### src/rtl/ether_rx.sv
// ether_rx: RMII receive front end; strips preamble/SFD and forwards the frame body as a valid-qualified dibit stream
module ether_rx #(
  parameter int MIN_PRE    = 8,
  parameter int MAX_DIBITS = 6096
) (
  input  logic       clk,
  input  logic       rst_n,
  input  logic       crsdv,
  input  logic [1:0] rxd,
  output logic       axiov,
  output logic [1:0] axiod,
  output logic       done,
  output logic       err
);
  localparam int DW = $clog2(MAX_DIBITS + 1);
  localparam logic [DW-1:0] MAXD = DW'(MAX_DIBITS);
  typedef enum logic [1:0] {IDLE, PRE, DATA, DROP} state_t;
  state_t r_state, w_state;
  logic [4:0] r_pre, w_pre;
  logic [DW-1:0] r_dib, w_dib;
  logic r_v, r_done, r_err, w_v, w_done, w_err;
  logic [1:0] r_d, w_d;
  always_ff @(posedge clk or negedge rst_n)
    if (!rst_n) begin
      r_state <= IDLE;
      r_pre   <= '0;
      r_dib   <= '0;
      r_v     <= 1'b0;
      r_d     <= 2'b00;
      r_done  <= 1'b0;
      r_err   <= 1'b0;
    end else begin
      r_state <= w_state;
      r_pre   <= w_pre;
      r_dib   <= w_dib;
      r_v     <= w_v;
      r_d     <= w_d;
      r_done  <= w_done;
      r_err   <= w_err;
    end
  always_comb begin
    w_state = r_state;
    w_pre   = r_pre;
    w_dib   = r_dib;
    w_v     = 1'b0;
    w_d     = 2'b00;
    w_done  = 1'b0;
    w_err   = 1'b0;
    case (r_state)
      IDLE: if (crsdv && rxd == 2'b01) begin
        w_state = PRE;
        w_pre   = 5'd1;
      end
      PRE:
        if (!crsdv) w_state = IDLE;
        else if (rxd == 2'b01) w_pre = (r_pre == 5'd31) ? r_pre : r_pre + 5'd1;
        else if (rxd == 2'b11 && r_pre >= 5'(MIN_PRE)) begin
          w_state = DATA;
          w_dib   = '0;
        end else w_state = DROP;
      DATA:
        if (!crsdv) begin
          w_state = IDLE;
          w_done  = 1'b1;
          w_err   = |r_dib[1:0];
        end else if (r_dib == MAXD) begin
          w_state = DROP;
          w_done  = 1'b1;
          w_err   = 1'b1;
        end else begin
          w_v   = 1'b1;
          w_d   = rxd;
          w_dib = r_dib + 1'b1;
        end
      DROP: if (!crsdv) w_state = IDLE;
    endcase
  end
  assign axiov = r_v;
  assign axiod = r_d;
  assign done  = r_done;
  assign err   = r_err;
endmodule

### config.mk
export PLATFORM = asap7
export DESIGN_NAME = ether_rx
export DESIGN_NICKNAME = d
export VERILOG_FILES = /design/src/rtl/ether_rx.sv
export SDC_FILE = /design/constraint.sdc
export NUM_CORES = 1
export LEC_CHECK = 0
export ABC_AREA = 1
export BUFFER_PORTS_ARGS = -buffer_cell BUFx2_ASAP7_75t_R
export CAP_MARGIN = 10
export CORE_ASPECT_RATIO = 0.8
export CORE_UTILIZATION = 30
export CORNER = TC
export CTS_CLUSTER_SIZE = 30
export DETAILED_ROUTE_END_ITERATION = 6
export SYNTH_ARGS = -nofsm -noshare
export SYNTH_HDL_FRONTEND = slang
export SYNTH_SLANG_ARGS = --single-unit
### constraint.sdc
# times in ps, capacitances in fF
create_clock -name clk -period 310 [get_ports clk]
set_input_delay 46.5 -clock clk [delete_from_list [all_inputs] [get_ports clk]]
set_output_delay 46.5 -clock clk [all_outputs]
set_load 0.5 [all_outputs]
==> run summary, run 1 <==
run status -> finished, final reports clean
crit share post-route -> 0.955
Ys Warns -> 1
Clk Latency, worst-skew pair -> 51 ps
Num CTS Buffers -> 3
CTS tree -> built
Fill cells -> 419
CP endpoint -> r_dib[11]$_DFFE_PN0P_
height of the die -> 10.3 um
CP bufs+invs -> 2
initial core utilization -> 0.309
Die Span X -> 12.3 um
Levels on crit path -> 8
maximum clock frequency -> 3380 MHz
first-pass GRT wire length -> 696 um
routed vias -> 1,694
Buffers on Ports -> 9
n_diodes -> 0
Hold Crit Class -> in -> async
Worst path slowest cell -> DFFASRHQNx1
R2R Setup Slk -> 14 ps
Mapped Area -> 25.6 um^2
Seq/Total Area, Yosys -> 0.370
RSZ-0062 raised after global routing -> no
final-report setup violation count -> 0
HPWL after DPL -> 329 um
Root Buffer -> BUFx2
CP startpoint kind -> flip-flop
CTS Hold Bufs -> 0
max-slew violation count -> 0
full die area -> 127 um^2
Slew headroom -> 0.650
final net count -> 249
CTS Sinks -> 25
Peak VDD IR -> 3.09 mV
crit-path leading delay family -> flip-flops
layout cell share with drive strength beyond 1 -> 0.185
global route overflow -> 0
CP endpoint kind -> flip-flop
CP Data Required Time -> 341 ps
# Max-Cap Violations -> 0
final WL -> 417 um
biggest cell delay along the critical path -> 89 ps
Setup CP Type -> reg -> reg
worst path arrival time -> 327 ps
Fin Clk Skew -> 5.09 ps
CP max FO -> 8
Cell Pwr Density -> 11,800 nW/um^2
final worst setup slack -> 13.9 ps
Post-CTS Setup Bufs -> 0
largest net degree at the start of global routing -> 26
CTS max path bufs -> 2
total track usage -> 0.0417
R2R cell count -> 8
Detail Route Antenna Nets -> 0
flops & latches, synth -> 25
cell chain of the critical path -> INVx6 -> NOR2x2 -> OAI21x1 -> NOR2x1 -> OAI21x1 -> BUFx3 -> NOR2x1 -> OAI21x1
Clock transition at path regs -> 42 ps
Final Hold Fails -> 0
Vias/cell -> 5.59
pre-CTS setup slack -> 17.9 ps
WL/cell -> 1.38 um
Synth cell types -> 23
Syn Area/Cell -> 0.127 um^2
RR Endpoint -> r_dib[11]$_DFFE_PN0P_
post_cts resized -> 0
leakage power -> 0.0201 uW
CP startpoint -> r_state[0]$_DFFE_PN0P_
Util after Layout -> 0.356
area delta synth->final -> 15.5%
Final Power -> 349 uW
core area -> 83.1 um^2
minimum clock period after layout -> 296 ps
drt drc -> 0
# IOs -> 10
Setup TNS Final -> 0 ps
vias in the first global route -> 1,502
RR Startpoint -> r_state[0]$_DFFE_PN0P_
Final GP Congestion -> 0.525
Tightest Pin Transition -> 112 ps
DR pass1 iterations -> 4
H-tree depth -> 1
Iteration-0 DRC Markers -> 35
Mapped Cells -> 202
CP most frequent cell -> OAI21x1
FP Rows -> 30
-- sequential cells by signal (all words and copies together) (netlist names) --
register	count
err	1
done	1
r_pre	5
r_dib	13
axiod	2
r_state	2
axiov	1
-- per-stage QoR --
step	instance area (um^2)	hold WS [ps]	cells
final	29.6	5.81	303
after global routing	29.6	4.57	303
after global placement	29.3	60.7	299
after floorplan	26.7	25.3	226
after detailed placement	29.3	62.4	299
after CTS	29.6	5.87	303
-- cell usage in the layout, fill, tap and decap left out --
cell	Yosys	final
NAND2x2	5	5
NAND2x1	44	44
NOR2x1	30	30
BUFx2	0	13
NOR2x2	2	2
AO21x1	9	9
NOR3x1	1	1
AND3x1	6	6
AND2x2	7	7
DFFASRHQNx1	25	25
INVx6	1	1
AOI21x1	5	5
OR3x1	5	5
INVx4	2	2
AOI22x1	2	2
INVx2	1	1
OAI22x1	1	1
OAI21x1	18	18
INVx1	26	26
BUFx6f	3	1
TIEHIx1	1	25
XOR2x2	3	3
BUFx3	0	6
AOI211x1	1	1
OA21x2	4	4
-- synth_stat cells --
library cell / instances / share of area
AND2x2: 7 / 0.024
AND3x1: 6 / 0.020
AO21x1: 9 / 0.031
AOI211x1: 1 / 0.0068
AOI21x1: 5 / 0.023
AOI22x1: 2 / 0.011
BUFx6f: 3 / 0.017
DFFASRHQNx1: 25 / 0.37
INVx1: 26 / 0.044
INVx2: 1 / 0.0023
INVx4: 2 / 0.0068
INVx6: 1 / 0.0045
NAND2x1: 44 / 0.15
NAND2x2: 5 / 0.028
NOR2x1: 30 / 0.10
NOR2x2: 2 / 0.011
NOR3x1: 1 / 0.0063
OA21x2: 4 / 0.016
OAI21x1: 18 / 0.082
OAI22x1: 1 / 0.0057
OR3x1: 5 / 0.017
TIEHIx1: 1 / 0.0017
XOR2x2: 3 / 0.019
-- worst min path at each step --
stage | end | slack, ps | cells past startpoint
floorplan | axiod[0]$_DFF_PN0_ | 25 | 0
global placement | r_dib[1]$_DFFE_PN0P_ | 61 | 1
detailed placement | r_dib[1]$_DFFE_PN0P_ | 62 | 1
CTS | axiod[0]$_DFF_PN0_ | 6 | 2
global route | axiod[0]$_DFF_PN0_ | 5 | 2
finish | r_pre[3]$_DFFE_PN0P_ | 6 | 1
-- power by group --
group,switching [uW],internal (uW),leakage [uW]
sequential,25.7,94.2,0.00372
clock,28.5,13.2,0.000273
combinational,118,70.2,0.0161
-- per-layer routing --
metal | track usage | vias up | wire length, um
M1 | - | 684 | -
M2 | 0.116 | 964 | 212
M3 | 0.0705 | 40 | 178
M4 | 0.0152 | 6 | 25
M5 | 0.00289 | 0 | 2
M6 | 0 | 0 | 0
M7 | 0 | - | 0
-- area by class of cell --
cell class	count	area [um^2]	share of cell area
multi-input combinational	143	14.2	0.479
tie	25	1.09	0.0369
sequential	25	9.48	0.320
clock buffer	4	0.292	0.00984
tap	60	1.75	0.0591
timing repair buffer	16	1.33	0.0448
inverter	30	1.49	0.0502
-- cells by family (layout without fill, tap and decap cells) --
family          after synthesis  after routing  share of synthesized area
compound gates               40             40                      0.175
xor+xnor                      3              3                     0.0188
buf+inv                      33             50                     0.0750
flops                        25             25                      0.370
other cells                   1             25                    0.00171
simple gates                100            100                      0.360
Power figures use the tool's default switching activity.
==> run 2: changes to the inputs <==
clock period = 320 ps   (was 310 ps; I/O delays follow)
==> run 2 against run 1 <==
Clock power is essentially flat. Critical path type unchanged. Register-to-register slack gained 18 ps. Sequential share of layout area grew 0.38 points. Cell count shrank 1.3%. Largest power group unchanged. Final area shrank 1.2%. Total power shrank 4.0%. Non-clock buffer count shrank 4.
==> run summary, run 2 (synthesis gave the netlist of run 1 again) <==
maximum clock frequency -> 3470 MHz
Root Buffer -> BUFx2
Post-CTS Setup Bufs -> 0
initial core utilization -> 0.309
Num CTS Buffers -> 3
Fill cells -> 424
area delta synth->final -> 14.2%
Iteration-0 DRC Markers -> 19
leakage power -> 0.0194 uW
CP max FO -> 8
WL/cell -> 1.37 um
sequential standard cell area -> 9.48 um^2
Final GP Congestion -> 0.544
commonest non-fill, non-tap cell in the layout -> NAND2x1
Final Hold Fails -> 0
drt drc -> 0
Tightest Pin Transition -> 112 ps
minimum clock period after layout -> 289 ps
height of the die -> 10.3 um
H-tree depth -> 1
# IOs -> 10
pre-CTS setup slack -> 33.5 ps
crit share post-route -> 0.902
area of the multi-input gates -> 14.2 um^2
Fin Clk Skew -> 4.93 ps
layout cell share with drive strength beyond 1 -> 0.172
core area -> 83.1 um^2
CP most frequent cell -> OAI21x1
max-slew violation count -> 0
WL M2 -> 207 um
final WL -> 411 um
Vias/cell -> 5.46
FP Rows -> 30
first-pass GRT wire length -> 688 um
RR Endpoint -> r_dib[11]$_DFFE_PN0P_
routed vias -> 1,634
Buffers on Ports -> 9
Peak VDD IR -> 3.05 mV
Setup TNS Final -> 0 ps
CP Data Required Time -> 353 ps
RSZ-0062 raised after global routing -> no
CTS tree -> built
full die area -> 127 um^2
CP startpoint kind -> flip-flop
# Max-Cap Violations -> 0
Die Span X -> 12.3 um
Detail Route Antenna Nets -> 0
Setup CP Type -> reg -> reg
Cell Pwr Density -> 11,500 nW/um^2
RR Startpoint -> r_state[0]$_DFFE_PN0P_
DR pass1 iterations -> 3
Largest regs -> r_dib x13, r_pre x5
final worst setup slack -> 31.5 ps
Clk Latency, worst-skew pair -> 51 ps
global route overflow -> 0
R2R Setup Slk -> 31 ps
worst path arrival time -> 321 ps
Reg with most FFs -> r_dib
post_cts resized -> 0
largest net degree at the start of global routing -> 26
M4 Wirelength -> 28 um
CTS Sinks -> 25
biggest cell delay along the critical path -> 102 ps
R2R cell count -> 8
final-report setup violation count -> 0
final net count -> 245
Clock transition at path regs -> 44 ps
total track usage -> 0.0412
vias in the first global route -> 1,495
Slew headroom -> 0.650
CP endpoint kind -> flip-flop
Hold Crit Class -> in -> async
HPWL after DPL -> 323 um
most frequent cells in the layout -> NAND2x1 (44), NOR2x1 (30), INVx1 (26)
run status -> finished, final reports clean
max reg flops -> 13
n_diodes -> 0
cell chain of the critical path -> INVx6 -> NOR2x2 -> OAI21x1 -> NOR2x1 -> OAI21x1 -> BUFx3 -> NOR2x1 -> OAI21x1
CTS Hold Bufs -> 0
CTS max path bufs -> 2
M3 wire len -> 173 um
Worst path slowest cell -> DFFASRHQNx1
## run 2: cell types whose count changed in the layout (fill, tap and decap cells not counted), sizes merged
cell	previous run	this run
BUF	20	16
## run 2: worst max-delay path by stage
stage                                 startpoint  cells after the start  slack, ps                     to
after floorplan           r_state[1]$_DFFE_PN0P_                      8         53  r_dib[11]$_DFFE_PN0P_
after global placement    r_state[0]$_DFFE_PN0P_                      8         38  r_dib[11]$_DFFE_PN0P_
after detailed placement  r_state[0]$_DFFE_PN0P_                      8         34  r_dib[11]$_DFFE_PN0P_
after CTS                 r_state[0]$_DFFE_PN0P_                      8         31  r_dib[11]$_DFFE_PN0P_
after global routing      r_state[0]$_DFFE_PN0P_                      8         20  r_dib[11]$_DFFE_PN0P_
final                     r_state[0]$_DFFE_PN0P_                      8         31  r_dib[11]$_DFFE_PN0P_
## run 2: where the power goes
group	internal, uW	leakage [uW]	total, uW	switching [uW]
logic	65.9	0.0154	176	110
clock network	12.8	0.000273	41.4	28.5
registers	91.2	0.00372	118	26.8
## run 2: worst max-delay path, delay by kind of cell, from the launching register on
| kind | cells | cell delay [ps] |
|---|---|---|
| compound gates | 3 | 52 |
| buf+inv | 2 | 59 |
| flops | 1 | 102 |
| simple gates | 3 | 55 |
## run 2: cell type report
type	count	area share
repair buffers	12	0.0334
well taps	60	0.0598
inverters	30	0.0508
multi-input cells	143	0.485
flip-flops and latches	25	0.324
tie cells	25	0.0374
clock buffers	4	0.00996
## run 2: stage by stage
stage          hold WS, ps  utilization  cells  area, um^2  total power [uW]
3_5_place_dp          61.1        0.349    295        29.0               299
6_report              4.97        0.352    299        29.3               335
4_1_cts               5.86        0.352    299        29.3               339
2_1_floorplan         26.8            -    226        26.7               278
5_1_grt               3.82        0.352    299        29.3               351
3_3_place_gp          62.2        0.349    295        29.0               297
## run 2: metal layers
metal  track usage  vias to the layer above  share of wire
M7               0                        -              0
M6               0                        0              0
M1               -                      676              -
M5         0.00386                        0         0.0049
M4          0.0155                        3          0.068
M2           0.113                      904           0.50
M3          0.0700                       51           0.42
==> run 3: changes to the inputs <==
CORE_MARGIN = 1   (was default)
CORE_UTILIZATION = 61   (was 30)
PLACE_DENSITY = 0.81   (was default)
==> run 3 against run 2 <==
Core utilization up 36 points. Routed wire length down 6.6%. Fmax shrank 0.98%. Clock power is 2% lower. Combinational power is 6% higher. Via count is 2.0% higher.
==> run summary, run 3 (synthesis gave the netlist of run 1 again) <==
run status -> finished, final reports clean
Fill cells -> 226
Cell Pwr Density -> 11,700 nW/um^2
CTS Sinks -> 25
area delta synth->final -> 13.1%
Root Buffer -> BUFx2
Iteration-0 DRC Markers -> 35
Final GP Congestion -> 0.530
sequential power share -> 0.336
placed cells -> 280
CP endpoint kind -> flip-flop
Levels on crit path -> 9
Largest regs -> r_dib x13, r_pre x5
first-pass GRT wire length -> 656 um
CP endpoint -> r_dib[6]$_DFFE_PN0P_
WL/cell -> 1.35 um
height of the die -> 7.80 um
Psw -> 166 uW
CTS max path bufs -> 2
crit share post-route -> 0.911
M4 Wirelength -> 34 um
final net count -> 248
Reg with most FFs -> r_dib
CP startpoint -> r_state[0]$_DFFE_PN0P_
Buffers on Ports -> 9
worst path arrival time -> 327 ps
DR pass1 iterations -> 3
CP most frequent cell -> NAND2x2
RSZ-0062 raised after global routing -> no
vias in the first global route -> 1,508
minimum clock period after layout -> 291 ps
RR Endpoint -> r_dib[6]$_DFFE_PN0P_
clock share of power -> 0.119
H-tree depth -> 1
M3 wire len -> 186 um
total track usage -> 0.0703
max reg flops -> 13
CP bufs+invs -> 3
Peak VDD IR -> 4.26 mV
# Max-Cap Violations -> 0
CP max FO -> 9
R2R cell count -> 9
n_diodes -> 0
CP Data Required Time -> 356 ps
HPWL after DPL -> 309 um
cell chain of the critical path -> INVx6 -> NAND2x1 -> AOI21x1 -> NOR2x1 -> OAI21x1 -> BUFx6f -> INVx4 -> NAND2x2 -> NAND2x2
commonest non-fill, non-tap cell in the layout -> NAND2x1
post-route design area -> 29.0 um^2
layout cell share with drive strength beyond 1 -> 0.182
Internal Power -> 174 uW
final WL -> 384 um
post_cts resized -> 0
Fin Clk Skew -> 5.47 ps
Post-Layout Cell Count -> 284
Vias/cell -> 5.87
Post-CTS Setup Bufs -> 0
drt drc -> 0
Hold Crit Class -> in -> async
Worst path slowest cell -> DFFASRHQNx1
WL M2 -> 154 um
most frequent cells in the layout -> NAND2x1 (44), NOR2x1 (30), INVx1 (26)
crit-path leading delay family -> flip-flops
Slew headroom -> 0.654
# IOs -> 10
routed vias -> 1,667
initial core utilization -> 0.630
Detail Route Antenna Nets -> 0
leakage power -> 0.0199 uW
Clk Latency, worst-skew pair -> 51 ps
Die Span X -> 9.25 um
Tightest Pin Transition -> 111 ps
R2R Setup Slk -> 29 ps
RR Startpoint -> r_state[0]$_DFFE_PN0P_
full die area -> 72.1 um^2
Setup CP Type -> reg -> reg
FP Rows -> 21
largest net degree at the start of global routing -> 26
core area -> 40.7 um^2
CTS tree -> built
Clock transition at path regs -> 43 ps
Final Hold Fails -> 0
CP startpoint kind -> flip-flop
global route overflow -> 0
Setup TNS Final -> 0 ps
maximum clock frequency -> 3430 MHz
Num CTS Buffers -> 3
DP Area -> 28.7 um^2
max-slew violation count -> 0
Comb pwr share -> 0.546
CTS Hold Bufs -> 0
switch share -> 0.489
final-report setup violation count -> 0
biggest cell delay along the critical path -> 87 ps
-- run 3: area by class of cell --
| type | instances | area, um^2 | area share |
|---|---|---|---|
| timing repair buffer | 15 | 1.24 | 0.0427 |
| sequential | 25 | 9.48 | 0.327 |
| multi-input combinational | 143 | 14.2 | 0.489 |
| inverter | 30 | 1.49 | 0.0513 |
| tie | 25 | 1.09 | 0.0377 |
| clock buffer | 4 | 0.292 | 0.0101 |
| tap | 42 | 1.22 | 0.0422 |
-- run 3: per-layer routing --
layer | global-route usage | up-vias | share of wire
M1 | - | 682 | -
M2 | 0.171 | 892 | 0.40
M3 | 0.141 | 82 | 0.48
M4 | 0.0185 | 11 | 0.089
M5 | 0.0117 | 0 | 0.021
M6 | 0 | 0 | 0
M7 | 0 | - | 0
-- run 3: per-stage QoR --
step	power, uW	setup slack (ps)	hold WS [ps]	utilization
detailed placement	303	33.9	61.5	0.705
finish	340	28.6	3.42	0.712
CTS	341	27.7	7.10	0.712
global route	353	19.0	7.41	0.712
global placement	301	37.2	61.2	0.705
floorplan	278	53.4	26.8	-
-- run 3: worst min-delay path by stage --
stage	startpoint	end	depth (start not counted)
floorplan	rst_n	axiod[0]$_DFF_PN0_	0
global placement	r_dib[1]$_DFFE_PN0P_	r_dib[1]$_DFFE_PN0P_	1
detailed placement	r_dib[1]$_DFFE_PN0P_	r_dib[1]$_DFFE_PN0P_	1
CTS	rst_n	r_pre[4]$_DFFE_PN0P_	1
global route	rxd[0]	axiod[0]$_DFF_PN0_	2
finish	rst_n	r_pre[4]$_DFFE_PN0P_	1
-- run 3: power by group through the flow --
stage          sequential, uW  combinational (uW)  clock, uW
2_1_floorplan             114                 165          0
3_3_place_gp              116                 185          0
3_5_place_dp              117                 185          0
4_1_cts                   114                 186       40.9
5_1_grt                   116                 195       42.5
6_report                  114                 186       40.4
